--- config.mk ---
export PLATFORM = ihp-sg13g2
export DESIGN_NAME = approx_mul_err_sweeper
export DESIGN_NICKNAME = d
export VERILOG_FILES = /design/src/rtl/approx_mul_err_sweeper.sv
export SDC_FILE = /design/constraint.sdc
export NUM_CORES = 1
export LEC_CHECK = 0
export CAP_MARGIN = 20
export CORE_MARGIN = 30
export CORE_UTILIZATION = 35
export DETAILED_ROUTE_END_ITERATION = 8
export DONT_BUFFER_PORTS = 1
export HOLD_SLACK_MARGIN = 0.05
export PLACE_DENSITY_LB_ADDON = 0.05
export SLEW_MARGIN = 10
export SYNTH_ARGS = -nofsm -noshare
export SYNTH_HDL_FRONTEND = slang
export SYNTH_SLANG_ARGS = --single-unit
--- constraint.sdc ---
create_clock -name clk -period 5.9 [get_ports clk]
set_input_delay 1.18 -clock clk [delete_from_list [all_inputs] [get_ports clk]]
set_output_delay 1.18 -clock clk [all_outputs]
set_load 0.03 [all_outputs]
--- src/rtl/approx_mul_err_sweeper.sv ---
// Sweeps every operand pair through an external approximate multiplier and
// accumulates error statistics against the exact product.
module approx_mul_err_sweeper #(
   parameter int WIDTH   = 8,
   parameter int DUT_LAT = 0,
   parameter int CONF_W  = 6,
   parameter int SUM_W   = 32
) (
   input  logic                 clk,
   input  logic                 rst_n,
   input  logic                 start,
   input  logic                 abort,
   input  logic [CONF_W-1:0]    conf_in,
   input  logic [2*WIDTH-1:0]   approx_r,
   output logic [WIDTH-1:0]     op_a,
   output logic [WIDTH-1:0]     op_b,
   output logic [CONF_W-1:0]    conf_out,
   output logic                 busy,
   output logic                 done,
   output logic [2*WIDTH:0]     err_count,
   output logic [2*WIDTH:0]     over_count,
   output logic [SUM_W-1:0]     sum_ed,
   output logic [2*WIDTH-1:0]   max_ed,
   output logic [WIDTH-1:0]     max_a,
   output logic [WIDTH-1:0]     max_b,
   output logic [1:0]           state_dbg
);

   localparam int PW = 2 * WIDTH;
   localparam int SW = ((SUM_W > PW) ? SUM_W : PW) + 1;
   localparam int DW = $clog2(DUT_LAT + 2);
   localparam logic [DW-1:0] DRAIN_LAST = DW'((DUT_LAT > 0) ? DUT_LAT - 1 : 0);

   localparam logic [1:0] S_IDLE  = 2'd0;
   localparam logic [1:0] S_SWEEP = 2'd1;
   localparam logic [1:0] S_DRAIN = 2'd2;
   localparam logic [1:0] S_DONE  = 2'd3;

   logic [1:0]       state;
   logic [DW-1:0]    drain_cnt;
   logic             issue;
   logic             last_issue;
   logic             flush;
   logic             tag_vld;
   logic [WIDTH-1:0] tag_a;
   logic [WIDTH-1:0] tag_b;
   logic [PW-1:0]    tag_exact;
   logic [PW-1:0]    ed;
   logic [SW-1:0]    sum_ext;

   assign issue      = (state == S_SWEEP);
   assign last_issue = issue && (&op_a) && (&op_b);
   assign flush      = abort && ((state == S_SWEEP) || (state == S_DRAIN));
   assign busy       = (state == S_SWEEP) || (state == S_DRAIN);
   assign done       = (state == S_DONE);
   assign state_dbg  = state;

   // The tag travels alongside the external multiplier so the returned
   // product is compared against the pair that produced it.
   generate
      if (DUT_LAT == 0) begin : g_comb
         assign tag_vld   = issue;
         assign tag_a     = op_a;
         assign tag_b     = op_b;
         assign tag_exact = PW'(op_a) * PW'(op_b);
      end else begin : g_pipe
         logic             pipe_vld [DUT_LAT];
         logic [WIDTH-1:0] pipe_a   [DUT_LAT];
         logic [WIDTH-1:0] pipe_b   [DUT_LAT];
         logic [PW-1:0]    pipe_x   [DUT_LAT];

         always_ff @(posedge clk or negedge rst_n) begin
            if (!rst_n) begin
               for (int i = 0; i < DUT_LAT; i++) begin
                  pipe_vld[i] <= 1'b0;
                  pipe_a[i]   <= '0;
                  pipe_b[i]   <= '0;
                  pipe_x[i]   <= '0;
               end
            end else begin
               pipe_vld[0] <= issue && !flush;
               pipe_a[0]   <= op_a;
               pipe_b[0]   <= op_b;
               pipe_x[0]   <= PW'(op_a) * PW'(op_b);
               for (int i = 1; i < DUT_LAT; i++) begin
                  pipe_vld[i] <= pipe_vld[i-1] && !flush;
                  pipe_a[i]   <= pipe_a[i-1];
                  pipe_b[i]   <= pipe_b[i-1];
                  pipe_x[i]   <= pipe_x[i-1];
               end
            end
         end

         assign tag_vld   = pipe_vld[DUT_LAT-1];
         assign tag_a     = pipe_a[DUT_LAT-1];
         assign tag_b     = pipe_b[DUT_LAT-1];
         assign tag_exact = pipe_x[DUT_LAT-1];
      end
   endgenerate

   assign ed      = (tag_exact >= approx_r) ? (tag_exact - approx_r) : (approx_r - tag_exact);
   assign sum_ext = SW'(sum_ed) + SW'(ed);

   always_ff @(posedge clk or negedge rst_n) begin
      if (!rst_n) begin
         state     <= S_IDLE;
         drain_cnt <= '0;
         op_a      <= '0;
         op_b      <= '0;
         conf_out  <= '0;
      end else begin
         case (state)
            S_IDLE: begin
               if (start) begin
                  state    <= S_SWEEP;
                  conf_out <= conf_in;
                  op_a     <= '0;
                  op_b     <= '0;
               end
            end
            S_SWEEP: begin
               if (abort) begin
                  state <= S_IDLE;
               end else if (last_issue) begin
                  state     <= (DUT_LAT > 0) ? S_DRAIN : S_DONE;
                  drain_cnt <= '0;
               end else begin
                  {op_a, op_b} <= {op_a, op_b} + 1'b1;
               end
            end
            S_DRAIN: begin
               if (abort) begin
                  state <= S_IDLE;
               end else if (drain_cnt == DRAIN_LAST) begin
                  state <= S_DONE;
               end else begin
                  drain_cnt <= drain_cnt + 1'b1;
               end
            end
            default: state <= S_IDLE;
         endcase
      end
   end

   always_ff @(posedge clk or negedge rst_n) begin
      if (!rst_n) begin
         err_count  <= '0;
         over_count <= '0;
         sum_ed     <= '0;
         max_ed     <= '0;
         max_a      <= '0;
         max_b      <= '0;
      end else if ((state == S_IDLE) && start) begin
         err_count  <= '0;
         over_count <= '0;
         sum_ed     <= '0;
         max_ed     <= '0;
         max_a      <= '0;
         max_b      <= '0;
      end else if (tag_vld) begin
         if (ed != '0) err_count <= err_count + 1'b1;
         if (approx_r > tag_exact) over_count <= over_count + 1'b1;
         if (sum_ext > SW'({SUM_W{1'b1}})) sum_ed <= '1;
         else sum_ed <= sum_ext[SUM_W-1:0];
         // Strict compare keeps the earliest pair on ties.
         if (ed > max_ed) begin
            max_ed <= ed;
            max_a  <= tag_a;
            max_b  <= tag_b;
         end
      end
   end

endmodule
==> metrics.md, run 1 <==
| Metric | Value |
|---|---|
| Worst setup EP type | `flop` |
| Syn Nets | `1738` |
| Die Width | `311.9 microns` |
| Total CTS buffers | `49` |
| F_max | `0.1772 GHz` |
| Total of fill cells in the finished design | `4126` |
| Std-Cell Rows | `66` |
| Type of the tightest min-delay check | `flop to flop` |
| Static Leak | `2502 nW` |
| Count of routing violations after the opening detailed-route iteration | `581` |
| Max Slew Vio Count | `0` |
| Inserted tap cell count | `0` |
| Number of antenna diodes | `0` |
| Critical-path maximum fanout | `7` |
| Pins over their fanout limit | `1` |
| Count of state elements after synthesis | `122` |
| Insertion delay of the later-clocked pin in the worst-skew pair | `0.38 ns` |
| Global-route usage over all layers | `0.07239` |
| Count of placed standard cells including taps | `1674` |
| Worst R2R Start | `op_a[2]` |
| Mean post-synth cell area | `12.97 sq um` |
| Global-route wire length before repair | `82790 microns` |
| Number of violations of the max-capacitance limit | `0` |
| Worst Tran Pin Value | `0.4531 ns` |
| Total power draw | `3.565 mW` |
| Remaining Overflow, GRT | `0` |
| Area growth from synthesis to layout | `9.856%` |
| Clock tree from TritonCTS | `built` |
| DR pass1 iterations | `5` |
| Leading cell types in the layout, fill and taps excluded | `204 x sg13g2_buf_1, 182 x sg13g2_nor2_1, 179 x sg13g2_nand2_1` |
| Failing checks | `fanout limit` |
| Clock-pin transition on the worst setup and hold timing paths | `0.03 ns` |
| Final non-filler cell total | `1860` |
| CP dominant cell by count | `sg13g2_o21ai_1` |
| Avg Vias per Cell | `6.286` |
| Count of buffers inserted at the top-level ports | `0` |
| Fraction of synthesized cell area taken by the top area cell type | `0.2692` |
| Deepest level of the CTS H-tree | `5` |
| Startpoint Class | `flop` |
| Share of cells above drive strength 1 | `0.1140` |
| Maximum count of clock buffers along a single path | `3` |
| Data arrival, critical path | `5.87 ns` |
| Critical path required time | `6.12 ns` |
| Fin nets | `1882` |
| Vias in the first global route | `11530` |
| Placeable core region | `62750 sq um` |
| Setup repair after global routing missed its margin | `true` |
| CTS sink cnt | `122` |
| Starting density of the core | `0.3538` |
| Period utilisation layout | `0.9563` |
| Tightest hold margin | `0.4056 ns` |
| Number of top-level pins | `150` |
| Maximum cell stage delay along the critical path | `0.29 ns` |
| Die footprint | `97250 sq um` |
| Die outline height | `311.9 microns` |
| Setup violations, final | `0` |
| Class of the most critical setup path | `flop to flop` |
| Sequential fraction of the synthesis area | `0.2692` |
| Leading cell type in the layout, fill and taps excluded | `sg13g2_buf_1` |
| Maximum number of pins on one net before global-route repair | `123` |
| Cell Area, Synth | `22200 sq um` |
| Number of instances in the synthesized netlist | `1712` |
| Final worst clock skew | `0.01678 ns` |
| Beginning of the critical path | `op_a[2]` |
| Period minus WS final | `5.642 ns` |
| Setup slack of the worst register-to-register path | `0.26 ns` |
| Number of unique standard cell types used by synthesis | `37` |
| Via count of the routed design | `11690` |
| Most used flip-flop cell after synthesis | `sg13g2_dfrbpq_1` |
| Finished Core Util | `0.3887` |
| Initial antenna violation count | `0` |
| Power density cells | `146.2 nW/um^2` |
| Relative slew margins | `0.8193` |
| Slowest cell on crit path | `sg13g2_or4_1` |
| Clock root cell | `sg13g2_buf_8` |
| HPWL Detailed | `44120 microns` |
| Total DRC errors in the routed layout | `0` |
| Drt wl/cell | `30.09 microns` |
| Synthesis warning total | `1` |
| DRT Wirelength | `55980 microns` |
| Ranking of synthesized cells by area | `sg13g2_dfrbpq_1 27%, sg13g2_xnor2_1 9.0%, sg13g2_nand2_1 6.1%, sg13g2_nor2_1 6.1%, sg13g2_o21ai_1 5.7%` |
| Maximum vdd drop | `1.671 mV` |
| Critical hold path startpoint | `sum_ed[19]` |
| Routability congestion estimate from global placement | `0.5308` |
| Post-route antenna net violation count | `0` |
| Leading area contributor after synthesis | `sg13g2_dfrbpq_1` |
| Number of failing hold endpoints at the final stage | `0` |
| Status | `complete, but fails checks` |
## metrics by stage
step                      instance area (sq um)  setup TNS, ns  setup WS, ns
final                                     24390              0        0.2579
after global routing                      24390         -4.144       -0.2545
after CTS                                 22900              0       0.02939
after detailed placement                  21320         -4.607       -0.1701
after global placement                    21320         -4.561       -0.1681
after floorplan                           22200              0        0.2497
## final timing paths
check	to	depth (start not counted)
max in group asynchronous	sum_ed[8]	0
min reg2reg	sum_ed[19]	2
max	sum_ed[25]	42
min	sum_ed[19]	2
min in group asynchronous	err_count[16]	0
max reg2reg	sum_ed[25]	42
## final cells by class
class | instances | area, sq um | share of cell area
clock buffer | 49 | 1504 | 0.06167
clock inverter | 6 | 32.66 | 0.001339
inverter | 77 | 424.6 | 0.01741
multi-input combinational | 1316 | 13850 | 0.5681
sequential | 122 | 5998 | 0.2459
timing repair buffer | 290 | 2575 | 0.1056
## power by group
group	internal, mW	switching, mW	total [mW]
registers	1.33	0.270	1.60
clock network	0.806	0.338	1.15
logic	0.345	0.469	0.814
## critical path, delay by kind of cell (launching register included)
kind	cells	cell delay (ns)
simple gates	7	1.05
flops	1	0.21
compound gates	19	2.24
mux	3	0.61
xor+xnor	4	0.46
buf+inv	9	0.91
## Yosys cell counts, types with 6 or more instances
master           instances
sg13g2_and3_1           10
sg13g2_nand3_1          49
sg13g2_a221oi_1         44
sg13g2_buf_4            21
sg13g2_buf_8            18
sg13g2_a21oi_1         101
sg13g2_nand2b_1         30
sg13g2_xor2_1           58
sg13g2_a21oi_2           9
sg13g2_or3_1            10
sg13g2_nand4_1          28
sg13g2_a22oi_1          36
sg13g2_inv_1            77
sg13g2_nor2b_1          21
sg13g2_xnor2_1         138
sg13g2_a21o_1           42
sg13g2_buf_2            41
sg13g2_and4_1            8
sg13g2_nor2_1          186
sg13g2_nor3_1           35
sg13g2_and2_1           67
sg13g2_nand2_1         188
sg13g2_or2_1            25
sg13g2_o21ai_1         139
sg13g2_dfrbpq_1        122
sg13g2_buf_1           112
sg13g2_nand3b_1          6
sg13g2_mux2_1           58
sg13g2_nor4_1            7
## registers in the layout (all words and copies together) (netlist names), 8 cells and up
name,count
over_count,17
err_count,17
sum_ed,32
op_a,8
max_a,8
op_b,8
max_b,8
max_ed,16
## cells by family (layout without fill, tap and decap cells)
logic type / count (synthesis) / after routing / synth area share
AOI/OAI and AO/OA: 372 / 372 / 0.1750
xor gates and xnor gates: 196 / 196 / 0.1282
buffers and inverters: 274 / 422 / 0.1153
DFF: 122 / 122 / 0.2692
muxes: 58 / 58 / 0.04740
and+or+nand+nor: 690 / 690 / 0.2649
## metal layers
metal   track usage  share of wire  routed length (microns)  up-vias
Metal5            0              0                        0        -
Metal4    0.0005224          0.017                      976        0
Metal3       0.1221           0.46                    25610      175
Metal2       0.1716           0.53                    29390     5420
Metal1            -              -                        -     6097
## timing repair
item,4_1_cts,5_1_grt
gates resized for setup,0,110
setup buffers,6,126
setup endpoints to repair,16,67
pin swaps,3,101
hold buffers,0,0
No activity file was read; power rests on OpenSTA's default activity.
==> inputs of run 2 (changes only) <==
==> constraint.sdc (replaced) <==
create_clock -name clk -period 5.9 [get_ports clk]
set_input_delay 1.18 -clock clk [delete_from_list [all_inputs] [get_ports clk]]
set_output_delay 1.18 -clock clk [all_outputs]
set_load 0.1 [all_outputs]
==> run 2 against run 1 <==
  * The flow still finishes with violations (fanout limit)
  * Clock skew about the same
  * Highest routed layer is now Metal5
  * Flip-flop and latch count unchanged
  * Power increased by 10%
  * Worst hold slack improved by 0.058 ns
  * Critical endpoint is now sum_ed[27]
  * Non-clock buffer count decreased by 21
  * Critical path depth decreased by 4
  * Fmax increased by 1.2%
  * Global-route usage increased by 0.070 points
  * Core utilization decreased by 0.38 points
  * Clock-buffer cell count unchanged
  * Combinational power increased by 3.8%
==> metrics.md, run 2 (synthesis gave the netlist of run 1 again) <==
| Metric | Value |
|---|---|
| CP dominant cell by count | `sg13g2_o21ai_1` |
| Power density cells | `163.0 nW/um^2` |
| Count of placed standard cells including taps | `1673` |
| Storage cell area | `5998 sq um` |
| Register with the most flip-flops | `sum_ed` |
| DRT Wirelength | `56570 microns` |
| Total DRC errors in the routed layout | `0` |
| Area of the multi-input gates | `13830 sq um` |
| Deepest level of the CTS H-tree | `5` |
| Finished Core Util | `0.3849` |
| Via count of the routed design | `11800` |
| Global-route usage over all layers | `0.07309` |
| Period minus WS final | `5.575 ns` |
| Leading cell types in the layout, fill and taps excluded | `204 x sg13g2_buf_1, 183 x sg13g2_nor2_1, 181 x sg13g2_nand2_1` |
| Final non-filler cell area | `24150 sq um` |
| Number of failing hold endpoints at the final stage | `0` |
| Maximum number of pins on one net before global-route repair | `123` |
| Die outline height | `311.9 microns` |
| Data arrival, critical path | `5.81 ns` |
| Fin nets | `1861` |
| Share of cells above drive strength 1 | `0.1011` |
| Total CTS buffers | `49` |
| Pins over their fanout limit | `1` |
| CTS sink cnt | `122` |
| Flip-flop count of the largest register, all copies and words added | `32` |
| Maximum count of clock buffers along a single path | `3` |
| Area growth from synthesis to layout | `8.778%` |
| Startpoint Class | `flop` |
| Drt wl/cell | `30.76 microns` |
| Period utilisation layout | `0.9449` |
| Die Width | `311.9 microns` |
| Leading cell type in the layout, fill and taps excluded | `sg13g2_buf_1` |
| Status | `complete, but fails checks` |
| Setup repair after global routing missed its margin | `true` |
| Clock root cell | `sg13g2_buf_8` |
| Number of top-level pins | `150` |
| Insertion delay of the later-clocked pin in the worst-skew pair | `0.38 ns` |
| Die footprint | `97250 sq um` |
| Number of violations of the max-capacitance limit | `0` |
| Routability congestion estimate from global placement | `0.5317` |
| Total of fill cells in the finished design | `4125` |
| Remaining Overflow, GRT | `0` |
| Inserted tap cell count | `0` |
| Regs by FF count | `sum_ed x32, err_count x17, over_count x17` |
| CTS hold repair buffers | `0` |
| Final worst clock skew | `0.01722 ns` |
| Number of antenna diodes | `0` |
| Post-route antenna net violation count | `0` |
| Clock tree from TritonCTS | `built` |
| Type of the tightest min-delay check | `flop to flop` |
| DR pass1 iterations | `4` |
| Class of the most critical setup path | `flop to flop` |
| Final non-filler cell total | `1839` |
| Critical path required time | `6.13 ns` |
| Maximum vdd drop | `3.226 mV` |
| Relative slew margins | `0.6044` |
| Total power draw | `3.937 mW` |
| Dominant delay contributor by cell family on the critical path | `compound AO/OA/AOI/OAI gates` |
| Starting density of the core | `0.3538` |
| Count of routing violations after the opening detailed-route iteration | `492` |
| Maximum cell stage delay along the critical path | `0.26 ns` |
| F_max | `0.1794 GHz` |
| Critical-path maximum fanout | `7` |
| HPWL Detailed | `44610 microns` |
| Worst Tran Pin Value | `0.9919 ns` |
| Count of buffers inserted at the top-level ports | `0` |
| Avg Vias per Cell | `6.415` |
| Worst path setup slack after routing | `0.3253 ns` |
| Static Leak | `2514 nW` |
| Worst slack, placed | `-0.06693 ns` |
| Failing checks | `fanout limit` |
| Global-route wire length before repair | `82750 microns` |
| Area post-placement | `21370 sq um` |
| Vias in the first global route | `11350` |
| Std-Cell Rows | `66` |
| Initial antenna violation count | `0` |
| Clock-pin transition on the worst setup and hold timing paths | `0.02 ns` |
| Max Slew Vio Count | `0` |
| Slowest cell on crit path | `sg13g2_or4_1` |
| Worst setup EP type | `flop` |
| Setup violations, final | `0` |
| Worst path bufs/invs | `5` |
| Placeable core region | `62750 sq um` |
==> run 2: final cells by class <==
type                    instances  area share
clock buffers                  49     0.06228
multi-input cells            1316      0.5727
flip-flops and latches        122      0.2484
inverters                      77     0.01758
clock inverters                 6    0.001352
repair buffers                269     0.09767
==> run 2: what timing repair did <==
item,in CTS,in global routing
setup endpoints to repair,42,68
pin swaps,2,105
endpoints found under the hold margin,0,0
gates resized for setup,1,93
gates cloned,0,0
setup buffers,4,108
==> run 2: power by group <==
group | switching (mW) | internal [mW] | total [mW]
clock network | 0.341 | 0.806 | 1.15
logic | 0.504 | 0.341 | 0.845
registers | 0.609 | 1.33 | 1.94
==> run 2: worst paths after layout <==
check,startpoint,endpoint,slack [ns],depth (start not counted)
hold reg to reg,op_b[1],op_b[2],0.46,4
setup reg to reg,op_b[5],sum_ed[27],0.33,38
min in group asynchronous,rst_n,err_count[12],0.91,0
hold / removal,op_b[1],op_b[2],0.46,4
setup / recovery,op_b[5],sum_ed[27],0.33,38
max in group asynchronous,rst_n,max_ed[4],4.88,0
==> run 2: tightest hold or removal path, delay by kind of cell, from the launching register on <==
| kind | cells | cell delay [ns] |
|---|---|---|
| xor gates and xnor gates | 1 | 0.08 |
| DFF | 1 | 0.18 |
| and+or+nand+nor | 3 | 0.17 |
==> run 2: per-stage QoR <==
step / TNS [ns] / hold slack, ns
CTS: 0 / 0.4600
finish: 0 / 0.4640
global route: -6.436 / 0.5047
detailed placement: -1.385 / 0.4449
floorplan: 0 / 0.5499
global placement: -0.7950 / 0.4566
==> run 2: per-layer routing <==
metal   track usage  up-vias  wire, microns
Metal4     0.001175        2           1324
Metal3       0.1255      210          26480
Metal5            0        -              8
Metal2       0.1698     5529          28760
Metal1            -     6057              -
==> inputs of run 3 (changes only) <==
--- a/config.mk
+++ b/config.mk
@@ -7,7 +7,7 @@
 export LEC_CHECK = 0
 export CAP_MARGIN = 20
 export CORE_MARGIN = 30
-export CORE_UTILIZATION = 35
+export CORE_UTILIZATION = 51
 export DETAILED_ROUTE_END_ITERATION = 8
 export DONT_BUFFER_PORTS = 1
 export HOLD_SLACK_MARGIN = 0.05
==> run 3 against run 2 <==
  * The run still ends with fanout limit unresolved
  * Core utilization up 17 points
  * Non-clock buffer count grew 1
  * Worst setup slack worse by 0.012 ns
  * Via count fell by 0.26%
  * Sequential share of layout area grew 0.056 points
==> metrics.md, run 3 (synthesis gave the netlist of run 1 again) <==
| Metric | Value |
|---|---|
| Total of fill cells in the finished design | `2507` |
| Metal3 wire length | `22410 microns` |
| Initial antenna violation count | `0` |
| Critical path required time | `6.13 ns` |
| Startpoint Class | `flop` |
| Via count of the routed design | `11770` |
| DRT Wirelength | `51200 microns` |
| Number of top-level pins | `150` |
| CTS hold repair buffers | `0` |
| Worst path bufs/invs | `9` |
| Power density cells | `161.9 nW/um^2` |
| F_max | `0.1790 GHz` |
| HPWL Detailed | `40270 microns` |
| Global-route wire length before repair | `75840 microns` |
| Vias in the first global route | `10940` |
| Clock-pin transition on the worst setup and hold timing paths | `0.03 ns` |
| Storage cell area | `6004 sq um` |
| Die Width | `268.6 microns` |
| Destination of the worst register-to-register timing path | `sum_ed[27]` |
| Std-Cell Rows | `55` |
| Maximum count of clock buffers along a single path | `3` |
| Total DRC errors in the routed layout | `0` |
| Worst path setup slack after routing | `0.3130 ns` |
| Maximum number of pins on one net before global-route repair | `123` |
| Critical-path maximum fanout | `8` |
| Post-route antenna net violation count | `0` |
| Type of the tightest min-delay check | `flop to flop` |
| Global-route usage over all layers | `0.08891` |
| Inserted tap cell count | `0` |
| Setup repair after global routing missed its margin | `true` |
| Area growth from synthesis to layout | `8.630%` |
| Slowest cell on crit path | `sg13g2_or4_1` |
| Dominant delay contributor by cell family on the critical path | `compound AO/OA/AOI/OAI gates` |
| Routability congestion estimate from global placement | `0.5402` |
| Total CTS buffers | `49` |
| Clock tree from TritonCTS | `built` |
| Starting density of the core | `0.5126` |
| Worst setup EP type | `flop` |
| Die outline height | `268.6 microns` |
| Insertion delay of the later-clocked pin in the worst-skew pair | `0.37 ns` |
| Metal4 routed WL | `1868 microns` |
| Pins over their fanout limit | `1` |
| Regs by FF count | `sum_ed x32, err_count x17, over_count x17` |
| Area post-placement | `21220 sq um` |
| Count of routing violations after the opening detailed-route iteration | `652` |
| Deepest level of the CTS H-tree | `5` |
| Count of buffers inserted at the top-level ports | `0` |
| Number of violations of the max-capacitance limit | `0` |
| DR pass1 iterations | `4` |
| Die footprint | `72170 sq um` |
| Max Slew Vio Count | `0` |
| Total negative setup slack | `0 ns` |
| Period utilisation layout | `0.9469` |
| Period minus WS final | `5.587 ns` |
| Worst R2R Start | `op_a[3]` |
| Number of antenna diodes | `0` |
| Wire length on Metal2 | `26930 microns` |
| Fin nets | `1862` |
| Avg Vias per Cell | `6.395` |
| Relative slew margins | `0.6118` |
| Tightest hold margin | `0.4946 ns` |
| Register with the most flip-flops | `sum_ed` |
| WHS Path Cells | `3` |
| Placeable core region | `43310 sq um` |
| Status | `complete, but fails checks` |
| Leading cell types in the layout, fill and taps excluded | `201 x sg13g2_buf_1, 182 x sg13g2_nor2_1, 176 x sg13g2_nand2_1` |
| Number of failing hold endpoints at the final stage | `0` |
| Maximum vdd drop | `5.534 mV` |
| Drt wl/cell | `27.83 microns` |
| Critical hold path startpoint | `op_a[6]` |
| Flip-flop count of the largest register, all copies and words added | `32` |
| Final worst clock skew | `0.01417 ns` |
| Worst slack, placed | `0.005722 ns` |
| Leading cell type in the layout, fill and taps excluded | `sg13g2_buf_1` |
| Clock root cell | `sg13g2_buf_8` |
| Maximum cell stage delay along the critical path | `0.29 ns` |
| Final non-filler cell area | `24120 sq um` |
| Setup slack of the worst register-to-register path | `0.31 ns` |
| Remaining Overflow, GRT | `0` |
| Share of cells above drive strength 1 | `0.1049` |
| Area of the multi-input gates | `13830 sq um` |
| Failing checks | `fanout limit` |
| Setup violations, final | `0` |
| CTS sink cnt | `122` |
| Static Leak | `1321 nW` |
| Depth of the worst register-to-register path | `42` |
| Data arrival, critical path | `5.81 ns` |
| Worst Tran Pin Value | `0.9734 ns` |
| Class of the most critical setup path | `flop to flop` |
| Hold Path End | `op_a[7]` |
-- run 3: cell types whose count changed in the layout (fill, tap and decap cells not counted), sizes merged --
| cell | change |
|---|---|
| buf | +1 |
-- run 3: final cells by class --
type,count,area share
clock buffer,49,0.06237
clock inverter,6,0.001354
inverter,77,0.01745
multi-input combinational,1316,0.5736
sequential,122,0.2489
timing repair buffer,270,0.09630
-- run 3: worst reg2reg max path: cells and delay by family, from the launching register on --
family | cells | stage delay (ns)
DFF | 1 | 0.20
xor gates and xnor gates | 1 | 0.19
and+or+nand+nor | 10 | 1.42
AOI/OAI and AO/OA | 22 | 2.70
buffers and inverters | 9 | 0.96
-- run 3: metal layers --
| metal | vias to the layer above | part of all wire | global-route usage |
|---|---|---|---|
| Metal1 | 6056 | - | - |
| Metal5 | - | 0 | 0 |
| Metal2 | 5462 | 0.53 | 0.2174 |
| Metal3 | 249 | 0.44 | 0.1416 |
| Metal4 | 0 | 0.036 | 0.004812 |
-- run 3: power breakdown --
group | internal (mW) | switching [mW]
Sequential | 1.33 | 0.604
Clock | 0.805 | 0.332
Combinational | 0.336 | 0.491
Total | 2.48 | 1.43
-- run 3: how the worst max path moves through the flow --
| stage | startpoint | end | slack (ns) | cells after the start |
|---|---|---|---|---|
| after global placement | approx_r[1] | sum_ed[27] | 0.05 | 33 |
| after floorplan | approx_r[1] | sum_ed[28] | 0.20 | 43 |
| final | op_a[3] | sum_ed[27] | 0.31 | 42 |
| after detailed placement | approx_r[1] | sum_ed[27] | 0.006 | 33 |
| after CTS | op_a[1] | sum_ed[27] | 0.06 | 36 |
| after global routing | op_b[2] | sum_ed[27] | -0.17 | 41 |
-- run 3: per-stage QoR --
step                        util  cells  power (mW)
after floorplan                -   1712       2.524
after global placement    0.4900   1669       2.732
after detailed placement  0.4900   1669       2.740
after CTS                 0.5255   1724       3.883
after global routing      0.5569   1840       4.060
final                     0.5569   1840       3.904
-- run 3: what timing repair did --
item / 4_1_cts / 5_1_grt
setup buffers: 0 / 117
resized for setup: 0 / 113
endpoints found under the setup margin: 0 / 65
